==> config.mk <==
export PLATFORM = asap7
export DESIGN_NAME = cursor_controller
export DESIGN_NICKNAME = d
export VERILOG_FILES = /design/src/rtl/gomoku_pkg.sv /design/src/rtl/coord_step.sv /design/src/rtl/cursor_controller.sv
export SDC_FILE = /design/constraint.sdc
export NUM_CORES = 1
export LEC_CHECK = 0
export BUFFER_PORTS_ARGS = -buffer_cell BUFx4_ASAP7_75t_R
export CAP_MARGIN = 20
export CORE_AREA = 1.5 1.5 7 8.6
export CORNER = WC
export CTS_BUF_LIST = BUFx4_ASAP7_75t_R
export DETAILED_ROUTE_END_ITERATION = 12
export DIE_AREA = 0 0 8.5 10.1
export GPL_TIMING_DRIVEN = 0
export HOLD_SLACK_MARGIN = 12.0
export PLACE_DENSITY = 0.83
export SYNTH_ARGS = -nofsm -noshare
export SYNTH_HDL_FRONTEND = slang
export SYNTH_SLANG_ARGS = --single-unit
==> constraint.sdc <==
# times in ps, capacitances in fF
create_clock -name clk -period 310 [get_ports clk]
set_input_delay 15.5 -clock clk [delete_from_list [all_inputs] [get_ports clk]]
set_output_delay 15.5 -clock clk [all_outputs]
set_load 1 [all_outputs]
==> src/rtl/gomoku_pkg.sv <==
// Shared types and board-size defaults for the Gomoku front-panel logic.
package gomoku_pkg;

  localparam int BOARD_N = 15;
  localparam int COORD_W = 4;

  typedef logic [COORD_W-1:0] coord_t;

  typedef enum logic {
    IDLE,
    REQ
  } cursor_state_t;

endpackage

==> src/rtl/coord_step.sv <==
// One-axis cursor stepper: cancels opposing pulses and wraps or saturates at the board edge.
// Edge behaviour: `CURSOR_WRAP_EN defined -> wrap, undefined -> saturate.
module coord_step
  import gomoku_pkg::*;
#(
  parameter int BOARD_N = gomoku_pkg::BOARD_N,
  parameter int COORD_W = gomoku_pkg::COORD_W
) (
  input  logic [COORD_W-1:0] coord,
  input  logic               inc,
  input  logic               dec,
  input  logic               hold,
  output logic [COORD_W-1:0] next_coord,
  output logic               changed
);

`ifdef CURSOR_WRAP_EN
  localparam bit WRAP = 1'b1;
`else
  localparam bit WRAP = 1'b0;
`endif

  localparam logic [COORD_W:0] MAX = (COORD_W+1)'(BOARD_N - 1);

  logic [COORD_W:0] wide;
  logic [COORD_W:0] stepped;

  always_comb begin
    // NOTE: every output gets a default before any branch, so no latch can be inferred.
    wide    = {1'b0, coord};
    stepped = wide;
    // inc ^ dec: both pulses together cancel, leaving the axis untouched
    if (!hold && (inc ^ dec)) begin
      if (inc) begin
        if (wide >= MAX) stepped = WRAP ? '0 : MAX;
        else             stepped = wide + 1'b1;
      end else begin
        if (wide == '0)  stepped = WRAP ? MAX : '0;
        else             stepped = wide - 1'b1;
      end
    end
    next_coord = stepped[COORD_W-1:0];
    changed    = (stepped != wide);
  end

endmodule

==> src/rtl/cursor_controller.sv <==
// Gomoku cursor controller: moves the cursor from button pulses and issues placement requests
// over valid/ready. Edge wrapping is enabled by defining `CURSOR_WRAP_EN (see coord_step).
module cursor_controller
  import gomoku_pkg::*;
#(
  parameter int BOARD_N = gomoku_pkg::BOARD_N,
  parameter int COORD_W = gomoku_pkg::COORD_W
) (
  input  logic               clk,
  input  logic               rst,
  input  logic               btn_up,
  input  logic               btn_down,
  input  logic               btn_left,
  input  logic               btn_right,
  input  logic               btn_center,
  input  logic               enable,
  output logic [COORD_W-1:0] cur_x,
  output logic [COORD_W-1:0] cur_y,
  output logic               cursor_moved,
  output logic               place_valid,
  output logic [COORD_W-1:0] place_x,
  output logic [COORD_W-1:0] place_y,
  input  logic               place_ready
);

  localparam logic [COORD_W-1:0] START = COORD_W'(BOARD_N / 2);

  cursor_state_t      state;
  logic               hold;
  logic [COORD_W-1:0] next_x;
  logic [COORD_W-1:0] next_y;
  logic               changed_x;
  logic               changed_y;

  // A pending request, or one being raised this cycle, swallows all direction pulses.
  assign hold = (state == REQ) || (btn_center && enable);

  coord_step #(.BOARD_N(BOARD_N), .COORD_W(COORD_W)) u_step_x (
    .coord      (cur_x),
    .inc        (btn_right),
    .dec        (btn_left),
    .hold       (hold),
    .next_coord (next_x),
    .changed    (changed_x)
  );

  coord_step #(.BOARD_N(BOARD_N), .COORD_W(COORD_W)) u_step_y (
    .coord      (cur_y),
    .inc        (btn_down),
    .dec        (btn_up),
    .hold       (hold),
    .next_coord (next_y),
    .changed    (changed_y)
  );

  // NOTE: state registers use non-blocking assignments so every flop samples pre-edge values.
  always_ff @(posedge clk) begin
    if (rst) begin
      state        <= IDLE;
      cur_x        <= START;
      cur_y        <= START;
      cursor_moved <= 1'b0;
      place_valid  <= 1'b0;
      place_x      <= '0;
      place_y      <= '0;
    end else begin
      case (state)
        IDLE: begin
          cur_x        <= next_x;
          cur_y        <= next_y;
          cursor_moved <= changed_x || changed_y;
          if (btn_center && enable) begin
            // Latch the pre-move cursor; same-cycle moves are already held off.
            place_x     <= cur_x;
            place_y     <= cur_y;
            place_valid <= 1'b1;
            state       <= REQ;
          end
        end
        REQ: begin
          cursor_moved <= 1'b0;
          if (place_ready) begin
            place_valid <= 1'b0;
            state       <= IDLE;
          end
        end
        default: begin
          state       <= IDLE;
          place_valid <= 1'b0;
        end
      endcase
    end
  end

endmodule

Word-level counts from Yosys, hierarchy flattened
Index checks and enable logic that the tools add are counted.
- output and inout bits: 18
- bits in registers: 19
- bits of input ports: 9
- bitwise gates (word level): 3
- multiplexer cells: 15
- add/sub/neg operators: 4
- reductions and logical operators: 10
- $lt $le $gt $ge: 2
- eq/ne operators: 4
- operators by type and width (cell ; number):
    2-to-1 mux 5 bit ; 8
    adder 4 x 1 -> 5 bit (second input constant) ; 2
    != test 5 x 4 -> 1 bit ; 2
    subtractor 4 x 1 -> 5 bit (second input constant) ; 2
    greater-or-equal comparator 4 bit (second input constant) ; 2
    zero test 4 bit ; 2
    one-hot mux 1 bit (2 select lines) ; 3
    2-to-1 mux 1 bit ; 4
    != test 2 bit (second input constant) ; 2
    AND reduction 2 bit ; 2
    logical AND 1 bit ; 3
    logical OR 1 bit ; 2
    XOR 1 bit ; 2
    zero test 1 bit ; 1
    NOT 1 bit ; 1

Longest topological paths before layout
Gate-level depths: netlist of the first run.
- word-level depth: 8
- mapped depth: 6

Hierarchy
A second synthesis of the first run with hierarchy kept.
- cell total of the unflattened synthesis: 170
- area total of the unflattened synthesis: 20.048 µm²
- modules (own cells, without submodules) (module ; area each (µm²) ; seq. area each (µm²) ; cells each ; times used):
    cursor_controller ; 11.824 ; 5.540 ; 90 ; 1
    coord_step ; 4.112 ; 0.000 ; 40 ; 2

Worst setup path before layout of the first run
OpenSTA, ideal clock, no wires.
- kind: flip-flop to flip-flop
- from: reg cur_y[0]
- to: reg cursor_moved
- clock period less this slack: 310.6 ps
- setup time: 8.2 ps
- cell stages (with the launch flop): 6
- path buffers: 1
- slack: -0.6 ps
- data arrival time: 302.4 ps
- cells stage by stage: DFFHQNx1 > INVx2 > OR5x1 > AO21x1 > AO32x1 > BUFx3
- longest elaborated chain between the ends: 7
- elaborated cells between the ends (all ways): 11
- those cells by class: add/sub (2); order compare (1); eq/ne (1); mux (5); reduce/logical (2)
- RTL lines (item ; line ; text):
    start, declared ; cursor_controller.sv:18 ; output logic [COORD_W-1:0] cur_y,
    start signal, assigned ; cursor_controller.sv:70 ; cur_y <= next_y;
    subtractor 4 x 1 -> 5 bit (tied with other cells) ; coord_step.sv:39 ; else stepped = wide - 1'b1;
    2-to-1 mux 5 bit, on equally long branches ; coord_step.sv:38, coord_step.sv:35 ;
    2-to-1 mux 5 bit ; coord_step.sv:34 ; if (inc) begin
    2-to-1 mux 5 bit ; coord_step.sv:33 ; if (!hold && (inc ^ dec)) begin
    != test 5 x 4 -> 1 bit * ; coord_step.sv:43 ; changed = (stepped != wide);
    logical OR 1 bit * ; cursor_controller.sv:71 ; cursor_moved <= changed_x || changed_y;
    one-hot mux 1 bit (2 select lines) * ; cursor_controller.sv:67 ; case (state)
    end signal, assigned ; cursor_controller.sv:71 ;
    end, declared ; cursor_controller.sv:19 ; output logic cursor_moved,
Every way passes the cells marked *; elsewhere a longest branch is shown, timed or not.
A chain may end at the register's enable or synchronous reset.

Final worst setup path of the first run
- from: reg cur_x[1]
- to: reg cur_x[0]
- longest elaborated chain between the ends: 4
- elaborated cells between the ends (all ways): 6
- those cells by class: order compare (1); mux (4); reduce/logical (1)
- RTL lines (item ; line ; text):
    start, declared ; cursor_controller.sv:17 ; output logic [COORD_W-1:0] cur_x,
    start signal, assigned ; cursor_controller.sv:69 ; cur_x <= next_x;
    greater-or-equal comparator 4 bit / zero test 4 bit (equally long branches) ; coord_step.sv:35, coord_step.sv:38 ;
    2-to-1 mux 5 bit, on equally long branches ; coord_step.sv:35, coord_step.sv:38 ;
    2-to-1 mux 5 bit * ; coord_step.sv:34 ;
    2-to-1 mux 5 bit * ; coord_step.sv:33 ;
Marked as above.

==> impl_metrics.prom, run 1 <==
# TYPE chip_impl_metric gauge
chip_impl_metric{name="max-cap-violations",unit=""} 0
chip_impl_metric{name="drt_first_iter_violations",unit=""} 25
chip_impl_metric{name="finClkSkew",unit="ps"} 3.56
chip_impl_info{name="critPathLaunchType",value="flop"} 1
chip_impl_info{name="class_of_the_most_critical_setup_path",value="reg2reg"} 1
chip_impl_metric{name="cellPowerDensity",unit="mW/mm2"} 7170
chip_impl_metric{name="comb_power_share",unit=""} 0.403
chip_impl_metric{name="global_router_s_overall_resource_usage",unit=""} 0.0551
chip_impl_metric{name="synth.distinct_cells",unit=""} 32
chip_impl_info{name="clk_root_buffer_cell",value="BUFx4_ASAP7_75t_R"} 1
chip_impl_metric{name="drive_gt1_frac",unit=""} 0.521
chip_impl_metric{name="synth_area",unit="um2"} 18.0
chip_impl_metric{name="fp.dieH",unit="um"} 10.1
chip_impl_metric{name="detailed_route_drc_error_count",unit=""} 0
chip_impl_info{name="worstHoldPathType",value="in2reg"} 1
chip_impl_metric{name="synth_sequential_area_ratio",unit=""} 0.307
chip_impl_metric{name="static-leakage-power",unit="uW"} 0.329
chip_impl_metric{name="dr_total_vias",unit=""} 1436
chip_impl_metric{name="grt_pass1_vias",unit=""} 1424
chip_impl_metric{name="async_reset_ff_frac",unit=""} 0
chip_impl_metric{name="htreeDepth",unit=""} 1
chip_impl_info{name="run_status",value="finished clean"} 1
chip_impl_metric{name="tritoncts.num_buffers",unit=""} 3
chip_impl_metric{name="period_minus_slack",unit="ps"} 310
chip_impl_metric{name="finalHoldViolCount",unit=""} 0
chip_impl_metric{name="grt_max_degree",unit=""} 11
chip_impl_metric{name="worstPathRequired",unit="ps"} 384
chip_impl_metric{name="core_area",unit="um2"} 36.8
chip_impl_metric{name="power.share.clock",unit=""} 0.207
chip_impl_metric{name="crit_path_max_fanout",unit=""} 9
chip_impl_metric{name="post_drt_via_cell_ratio",unit=""} 5.93
chip_impl_metric{name="layout.filler_cells",unit=""} 203
chip_impl_metric{name="detail_route.wirelength",unit="um"} 392
chip_impl_metric{name="setup_ws",unit="ps"} 0.169
chip_impl_metric{name="io_buffer_count",unit=""} 25
chip_impl_info{name="cts_tree",value="done"} 1
chip_impl_info{name="grt_setup_unrepaired",value="yes"} 1
chip_impl_metric{name="arrival",unit="ps"} 384
chip_impl_metric{name="ir_worst_vdd",unit="mV"} 3.97
chip_impl_metric{name="pre_cts_worst_setup_slack",unit="ps"} -23.7
chip_impl_metric{name="drv_slew",unit=""} 0
chip_impl_metric{name="switching_power",unit="uW"} 50.2
chip_impl_metric{name="timing_worst_slew_pin_value",unit="ps"} 105
chip_impl_metric{name="grt_first_pass_wirelength",unit="um"} 608
chip_impl_info{name="ys_dominant_reg_cell",value="DFFHQNx1_ASAP7_75t_R"} 1
chip_impl_metric{name="placed_cell_area",unit="um2"} 22.0
chip_impl_metric{name="wl_per_cell",unit="um"} 1.62
chip_impl_info{name="end_kind",value="flop"} 1
chip_impl_metric{name="initial_utilization",unit=""} 0.490
chip_impl_metric{name="row_count",unit=""} 25
chip_impl_metric{name="mappedNetlistNets",unit=""} 155
chip_impl_metric{name="ys_ff_latch",unit=""} 19
chip_impl_metric{name="clock_transition_time_at_the_flip_flop_clock_pins_of_the_worst_setup_and_hold_paths",unit="ps"} 33
chip_impl_metric{name="power.share.sequential",unit=""} 0.390
chip_impl_metric{name="non_filler_cell_area_final",unit="um2"} 24.1
chip_impl_metric{name="drt_first_pass_iters",unit=""} 2
chip_impl_metric{name="avgSynthCellArea",unit="um2"} 0.123
chip_impl_info{name="yosys-top-cells-area",value="DFFHQNx1_ASAP7_75t_R 31%, AO21x1_ASAP7_75t_R 7.3%, OA211x2_ASAP7_75t_R 6.5%, BUFx2_ASAP7_75t_R 4.0%, BUFx6f_ASAP7_75t_R 4.0%"} 1
chip_impl_metric{name="post_synth_inst_count",unit=""} 146
chip_impl_metric{name="antenna_violating_nets_post_route",unit=""} 0
chip_impl_metric{name="clkSinkCount",unit=""} 19
chip_impl_metric{name="die_area",unit="um2"} 85.9
chip_impl_metric{name="synth_top_area_frac",unit=""} 0.307
chip_impl_metric{name="power",unit="uW"} 173
chip_impl_metric{name="clock_latency",unit="ps"} 74
chip_impl_metric{name="power_report.internal_total",unit="uW"} 122
chip_impl_metric{name="finalSetupViolations",unit=""} 0
chip_impl_metric{name="num_antenna_cells",unit=""} 0
chip_impl_metric{name="post-dp-hpwl",unit="um"} 289
chip_impl_metric{name="io-pin-count",unit=""} 27
chip_impl_metric{name="num-nets-final",unit=""} 202
chip_impl_metric{name="hold_ws",unit="ps"} 16.3
chip_impl_metric{name="fp.dieW",unit="um"} 8.50
chip_impl_metric{name="clockBufferDepth",unit=""} 2
chip_impl_metric{name="post-route-util",unit=""} 0.653
chip_impl_metric{name="switching_share",unit=""} 0.291
chip_impl_metric{name="yosysWarningCount",unit=""} 1
chip_impl_metric{name="achievable-frequency",unit="GHz"} 3.23
chip_impl_metric{name="timing.max_slew.rel_slack",unit=""} 0.673
chip_impl_metric{name="globalRoute.totalOverflow",unit=""} 0
chip_impl_metric{name="place.gp.congestion",unit=""} 0.488
chip_impl_metric{name="min_period_over_period",unit=""} 0.999
chip_impl_metric{name="syn2layout_area_growth",unit="%"} 33.5
chip_impl_info{name="synth_top_area_cell",value="DFFHQNx1_ASAP7_75t_R"} 1
## path summary, 6_finish.rpt
check	from	endpoint	slack [ps]	cells past startpoint
max	cur_x[1]$_SDFFE_PP1N_	cur_x[0]$_SDFFE_PP1N_	0.2	6
min	place_ready	place_valid$_SDFFE_PP0P_	16	4
max reg2reg	cur_x[1]$_SDFFE_PP1N_	cur_x[0]$_SDFFE_PP1N_	0.2	6
min reg2reg	place_valid$_SDFFE_PP0P_	place_valid$_SDFFE_PP0P_	103	2
## layer usage
| metal | up-vias | track usage | routed length [um] |
|---|---|---|---|
| M3 | 67 | 0.124 | 222 |
| M5 | 0 | 0.0180 | 12 |
| M1 | 593 | - | - |
| M6 | 0 | 0 | 0 |
| M2 | 761 | 0.103 | 130 |
| M4 | 15 | 0.0188 | 27 |
| M7 | - | 0 | 0 |
## power by group through the flow
stage | Combinational, uW | Clock, uW | Sequential, uW
final | 69.5 | 35.8 | 67.3
after global routing | 72.6 | 37.3 | 67.6
after CTS | 64.9 | 35.9 | 67.4
after detailed placement | 62.5 | 0 | 70.0
after global placement | 61.6 | 0 | 69.9
after floorplan | 46.8 | 0 | 69.6
## layout make-up
type | instances | area (um2) | area share
timing repair buffer | 43 | 4.13 | 0.172
inverter | 23 | 1.18 | 0.0491
tap | 50 | 1.46 | 0.0606
sequential | 19 | 5.54 | 0.230
clock buffer | 4 | 0.408 | 0.0170
multi-input combinational | 86 | 9.52 | 0.396
buffer | 17 | 1.82 | 0.0758
## placed cells by master (no fill, tap or decap), types with 3 or more instances in the layout
cell type             count
OR3x1_ASAP7_75t_R         7
OR5x1_ASAP7_75t_R         3
NOR2x1_ASAP7_75t_R        4
DFFHQNx1_ASAP7_75t_R     19
OA211x2_ASAP7_75t_R      10
AO21x1_ASAP7_75t_R       15
BUFx3_ASAP7_75t_R         5
INVx1_ASAP7_75t_R        15
OR4x1_ASAP7_75t_R         3
BUFx2_ASAP7_75t_R        21
BUFx6f_ASAP7_75t_R        8
INVx2_ASAP7_75t_R         4
AND2x2_ASAP7_75t_R        6
AND3x1_ASAP7_75t_R        5
OA21x2_ASAP7_75t_R        5
AND4x1_ASAP7_75t_R        4
INVx3_ASAP7_75t_R         4
BUFx4_ASAP7_75t_R        29
## Yosys cell counts, types with 3 or more instances
master,n
INVx3_ASAP7_75t_R,4
BUFx6f_ASAP7_75t_R,5
AO21x1_ASAP7_75t_R,15
AND4x1_ASAP7_75t_R,4
OA211x2_ASAP7_75t_R,10
DFFHQNx1_ASAP7_75t_R,19
AND3x1_ASAP7_75t_R,5
OR5x1_ASAP7_75t_R,3
BUFx2_ASAP7_75t_R,10
NAND2x1_ASAP7_75t_R,3
INVx1_ASAP7_75t_R,15
AND2x2_ASAP7_75t_R,7
OA21x2_ASAP7_75t_R,5
NOR2x1_ASAP7_75t_R,4
INVx2_ASAP7_75t_R,4
OR3x1_ASAP7_75t_R,7
OR4x1_ASAP7_75t_R,3
## timing repair
action,4_1_cts,5_1_grt
setup buffers,2,12
setup endpoints to repair,4,4
resized for setup,0,4
hold buffers,4,0
hold endpoints to repair,4,0
pin swaps,0,3
## metrics by stage
| stage | setup TNS, ps | cells |
|---|---|---|
| 2_1_floorplan | -0.634 | 146 |
| 3_3_place_gp | -33.9 | 221 |
| 3_5_place_dp | -51.4 | 221 |
| 4_1_cts | -12.1 | 231 |
| 5_1_grt | -10.6 | 242 |
| 6_report | 0 | 242 |
## cell families after synthesis
family          synth area share
xor+xnor                  0.0372
compound gates             0.275
buf+inv                    0.171
simple gates               0.210
flops                      0.307
## worst max-delay path, cell delays in order, from the launching register on
cell and delay [ps]:
DFFHQNx1_ASAP7_75t_R 84, BUFx6f_ASAP7_75t_R 37, INVx3_ASAP7_75t_R 18, OR5x1_ASAP7_75t_R 71, BUFx3_ASAP7_75t_R 32, AND4x1_ASAP7_75t_R 24
OR3x1_ASAP7_75t_R 43
## registers in the layout, indices dropped and copies added (netlist names)
register,count
state,1
place_valid,1
place_y,4
cur_y,4
place_x,4
cur_x,4
cursor_moved,1
(Power assumes the default switching activity.)
==> run 2, diff against run 1 <==
--- a/config.mk
+++ b/config.mk
@@ -15,6 +15,7 @@
 export GPL_TIMING_DRIVEN = 0
 export HOLD_SLACK_MARGIN = 12.0
 export PLACE_DENSITY = 0.83
+export SETUP_SLACK_MARGIN = 40.0
 export SYNTH_ARGS = -nofsm -noshare
 export SYNTH_HDL_FRONTEND = slang
 export SYNTH_SLANG_ARGS = --single-unit
==> run 2 against run 1 <==
Effect of this change:
- the run now ends with negative setup slack unresolved
- count of clock-buffer cells in the layout shrank 1
- wire length grew 16%
- clock power shrank 9.5%
- sequential share of layout area shrank 1.6 points
- die area is the same
- critical path type unchanged
- largest cell class unchanged
- largest power group unchanged
==> impl_metrics.prom, run 2 (synthesis gave the netlist of run 1 again) <==
# TYPE chip_impl_metric gauge
chip_impl_metric{name="r2r_slack",unit="ps"} -12
chip_impl_metric{name="grt_pass1_vias",unit=""} 1530
chip_impl_metric{name="htreeDepth",unit=""} 1
chip_impl_info{name="critical_path.top_delay_family",value="buffers and inverters"} 1
chip_impl_metric{name="finalSetupViolations",unit=""} 1
chip_impl_info{name="end_kind",value="flop"} 1
chip_impl_metric{name="period_minus_slack",unit="ps"} 322
chip_impl_metric{name="syn2layout_area_growth",unit="%"} 43.5
chip_impl_metric{name="crit_cells",unit=""} 6
chip_impl_metric{name="grt_max_degree",unit=""} 12
chip_impl_metric{name="clockBufferDepth",unit=""} 2
chip_impl_metric{name="crit_path_max_incr_delay",unit="ps"} 84
chip_impl_info{name="critPathLaunchType",value="flop"} 1
chip_impl_metric{name="drt_first_pass_iters",unit=""} 2
chip_impl_metric{name="num-nets-final",unit=""} 216
chip_impl_metric{name="wl_per_cell",unit="um"} 1.77
chip_impl_metric{name="drive_gt1_frac",unit=""} 0.558
chip_impl_metric{name="finalHoldViolCount",unit=""} 0
chip_impl_metric{name="antenna_violating_nets_post_route",unit=""} 0
chip_impl_metric{name="io-pin-count",unit=""} 27
chip_impl_info{name="cts_tree",value="done"} 1
chip_impl_info{name="class_of_the_most_critical_setup_path",value="reg2reg"} 1
chip_impl_info{name="crit_slowest_cell",value="DFFHQNx1_ASAP7_75t_R"} 1
chip_impl_metric{name="fp.dieW",unit="um"} 8.50
chip_impl_info{name="clk_root_buffer_cell",value="BUFx4_ASAP7_75t_R"} 1
chip_impl_info{name="regToRegStartpoint",value="cur_x[2]$_SDFFE_PP1N_"} 1
chip_impl_metric{name="clkSinkCount",unit=""} 19
chip_impl_metric{name="tritoncts.num_buffers",unit=""} 3
chip_impl_metric{name="dr_total_vias",unit=""} 1599
chip_impl_metric{name="crit_path_max_fanout",unit=""} 4
chip_impl_info{name="mostFrequentLayoutCell",value="BUFx4_ASAP7_75t_R"} 1
chip_impl_info{name="timing.critical_path.to",value="cursor_moved$_SDFF_PP0_"} 1
chip_impl_metric{name="clock_transition_time_at_the_flip_flop_clock_pins_of_the_worst_setup_and_hold_paths",unit="ps"} 34
chip_impl_metric{name="setup_ws",unit="ps"} -12.2
chip_impl_info{name="critical_path.startpoint",value="cur_x[2]$_SDFFE_PP1N_"} 1
chip_impl_metric{name="worstPathRequired",unit="ps"} 383
chip_impl_metric{name="arrival",unit="ps"} 395
chip_impl_info{name="final_cell_mix",value="27 x BUFx4_ASAP7_75t_R, 19 x DFFHQNx1_ASAP7_75t_R, 18 x BUFx3_ASAP7_75t_R"} 1
chip_impl_metric{name="grt_first_pass_wirelength",unit="um"} 697
chip_impl_metric{name="hold_ws",unit="ps"} 17.0
chip_impl_metric{name="place.gp.congestion",unit=""} 0.503
chip_impl_metric{name="initial_utilization",unit=""} 0.490
chip_impl_metric{name="fp.dieH",unit="um"} 10.1
chip_impl_metric{name="reg2reg_depth",unit=""} 6
chip_impl_metric{name="global_router_s_overall_resource_usage",unit=""} 0.0650
chip_impl_metric{name="timing_worst_slew_pin_value",unit="ps"} 103
chip_impl_info{name="cp_common_cell",value="BUFx6f_ASAP7_75t_R"} 1
chip_impl_metric{name="num_antenna_cells",unit=""} 0
chip_impl_metric{name="drt_first_iter_violations",unit=""} 8
chip_impl_info{name="worstHoldPathType",value="in2reg"} 1
chip_impl_metric{name="cellPowerDensity",unit="mW/mm2"} 6980
chip_impl_metric{name="post_drt_via_cell_ratio",unit=""} 6.25
chip_impl_metric{name="post-dp-hpwl",unit="um"} 296
chip_impl_info{name="list_of_cells_traversed_by_the_critical_path",value="BUFx6f > BUFx6f > OR4x1 > AO21x1 > AO32x1 > BUFx3"} 1
chip_impl_info{name="violated_checks",value="negative setup slack"} 1
chip_impl_info{name="capturing_point_of_the_worst_reg2reg_path",value="cursor_moved$_SDFF_PP0_"} 1
chip_impl_info{name="run_status",value="complete, but fails checks"} 1
chip_impl_metric{name="max-cap-violations",unit=""} 0
chip_impl_metric{name="clock_latency",unit="ps"} 74
chip_impl_metric{name="core_area",unit="um2"} 36.8
chip_impl_metric{name="drv_slew",unit=""} 0
chip_impl_metric{name="row_count",unit=""} 25
chip_impl_metric{name="ir_worst_vdd",unit="mV"} 3.61
chip_impl_metric{name="fin_setup_tns",unit="ps"} -12.2
chip_impl_metric{name="die_area",unit="um2"} 85.9
chip_impl_metric{name="detail_route.wirelength",unit="um"} 453
chip_impl_metric{name="io_buffer_count",unit=""} 25
chip_impl_metric{name="static-leakage-power",unit="uW"} 0.375
chip_impl_metric{name="min_period_over_period",unit=""} 1.04
chip_impl_metric{name="globalRoute.totalOverflow",unit=""} 0
chip_impl_metric{name="placed_cell_area",unit="um2"} 22.0
chip_impl_metric{name="achievable-frequency",unit="GHz"} 3.10
chip_impl_metric{name="detailed_route_drc_error_count",unit=""} 0
chip_impl_info{name="grt_setup_unrepaired",value="yes"} 1
chip_impl_metric{name="timing.max_slew.rel_slack",unit=""} 0.677
chip_impl_metric{name="finClkSkew",unit="ps"} 3.97
chip_impl_metric{name="non_filler_cell_area_final",unit="um2"} 25.9
chip_impl_metric{name="worstPathBufferInverterCount",unit=""} 3
==> run 2: area by class of cell <==
cell class | instances | area [um2]
repair buffers | 56 | 5.60
clock inverters | 1 | 0.0583
inverters | 23 | 1.30
fillers | 184 | 10.9
clock buffers | 3 | 0.306
multi-input cells | 86 | 9.52
plain buffers | 18 | 2.08
well taps | 50 | 1.46
flip-flops and latches | 19 | 5.54
==> run 2: worst min path at each step <==
| stage | depth (start not counted) | startpoint | slack (ps) | end |
|---|---|---|---|---|
| after floorplan | 2 | place_ready | 37 | state$_SDFF_PP0_ |
| after global placement | 3 | place_ready | 69 | state$_SDFF_PP0_ |
| after detailed placement | 3 | place_ready | 70 | state$_SDFF_PP0_ |
| after CTS | 4 | place_ready | 16 | place_valid$_SDFFE_PP0P_ |
| after global routing | 4 | place_ready | 19 | place_valid$_SDFFE_PP0P_ |
| final | 4 | place_ready | 17 | place_valid$_SDFFE_PP0P_ |
==> run 2: worst register-to-register path, stage by stage, from the launching register on <==
cell and delay [ps]:
DFFHQNx1_ASAP7_75t_R 84, BUFx6f_ASAP7_75t_R 36, BUFx6f_ASAP7_75t_R 27, OR4x1_ASAP7_75t_R 57, AO21x1_ASAP7_75t_R 38, AO32x1_ASAP7_75t_R 49, BUFx3_ASAP7_75t_R 28
==> run 2: repair_timing <==
item                       CTS  global route
cloned                       1             0
pin swaps                    7             6
resized for setup           31             9
hold endpoints to repair     4             0
setup endpoints to repair   21            21
setup buffers               20             6
hold buffers                 4             0
==> run 2: metrics by stage <==
stage	total power (uW)	setup WS [ps]	util	cells
4_1_cts	177	-6.86	0.685	250
3_3_place_gp	132	-19.0	0.599	221
3_5_place_dp	133	-21.4	0.599	221
6_report	180	-12.2	0.703	256
5_1_grt	185	-19.0	0.703	256
2_1_floorplan	116	-0.634	-	146
==> run 2: per-layer routing <==
metal  wire length (um)  vias to the layer above  part of all wire  global-route usage
M7                    0                        -                 0                   0
M6                    0                        0                 0                   0
M5                   21                        0             0.046              0.0243
M4                   34                       24             0.075              0.0183
M3                  261                      110              0.58               0.152
M2                  135                      843              0.30               0.115
M1                    -                      622                 -                   -
==> run 2: power by group <==
group	total [uW]	leakage, uW	internal [uW]	switching [uW]
Combinational	80.9	0.314	47.1	33.4
Clock	32.4	0.00566	14.4	18.1
Sequential	67.1	0.0558	64.5	2.48
Total	180	0.375	126	54.0
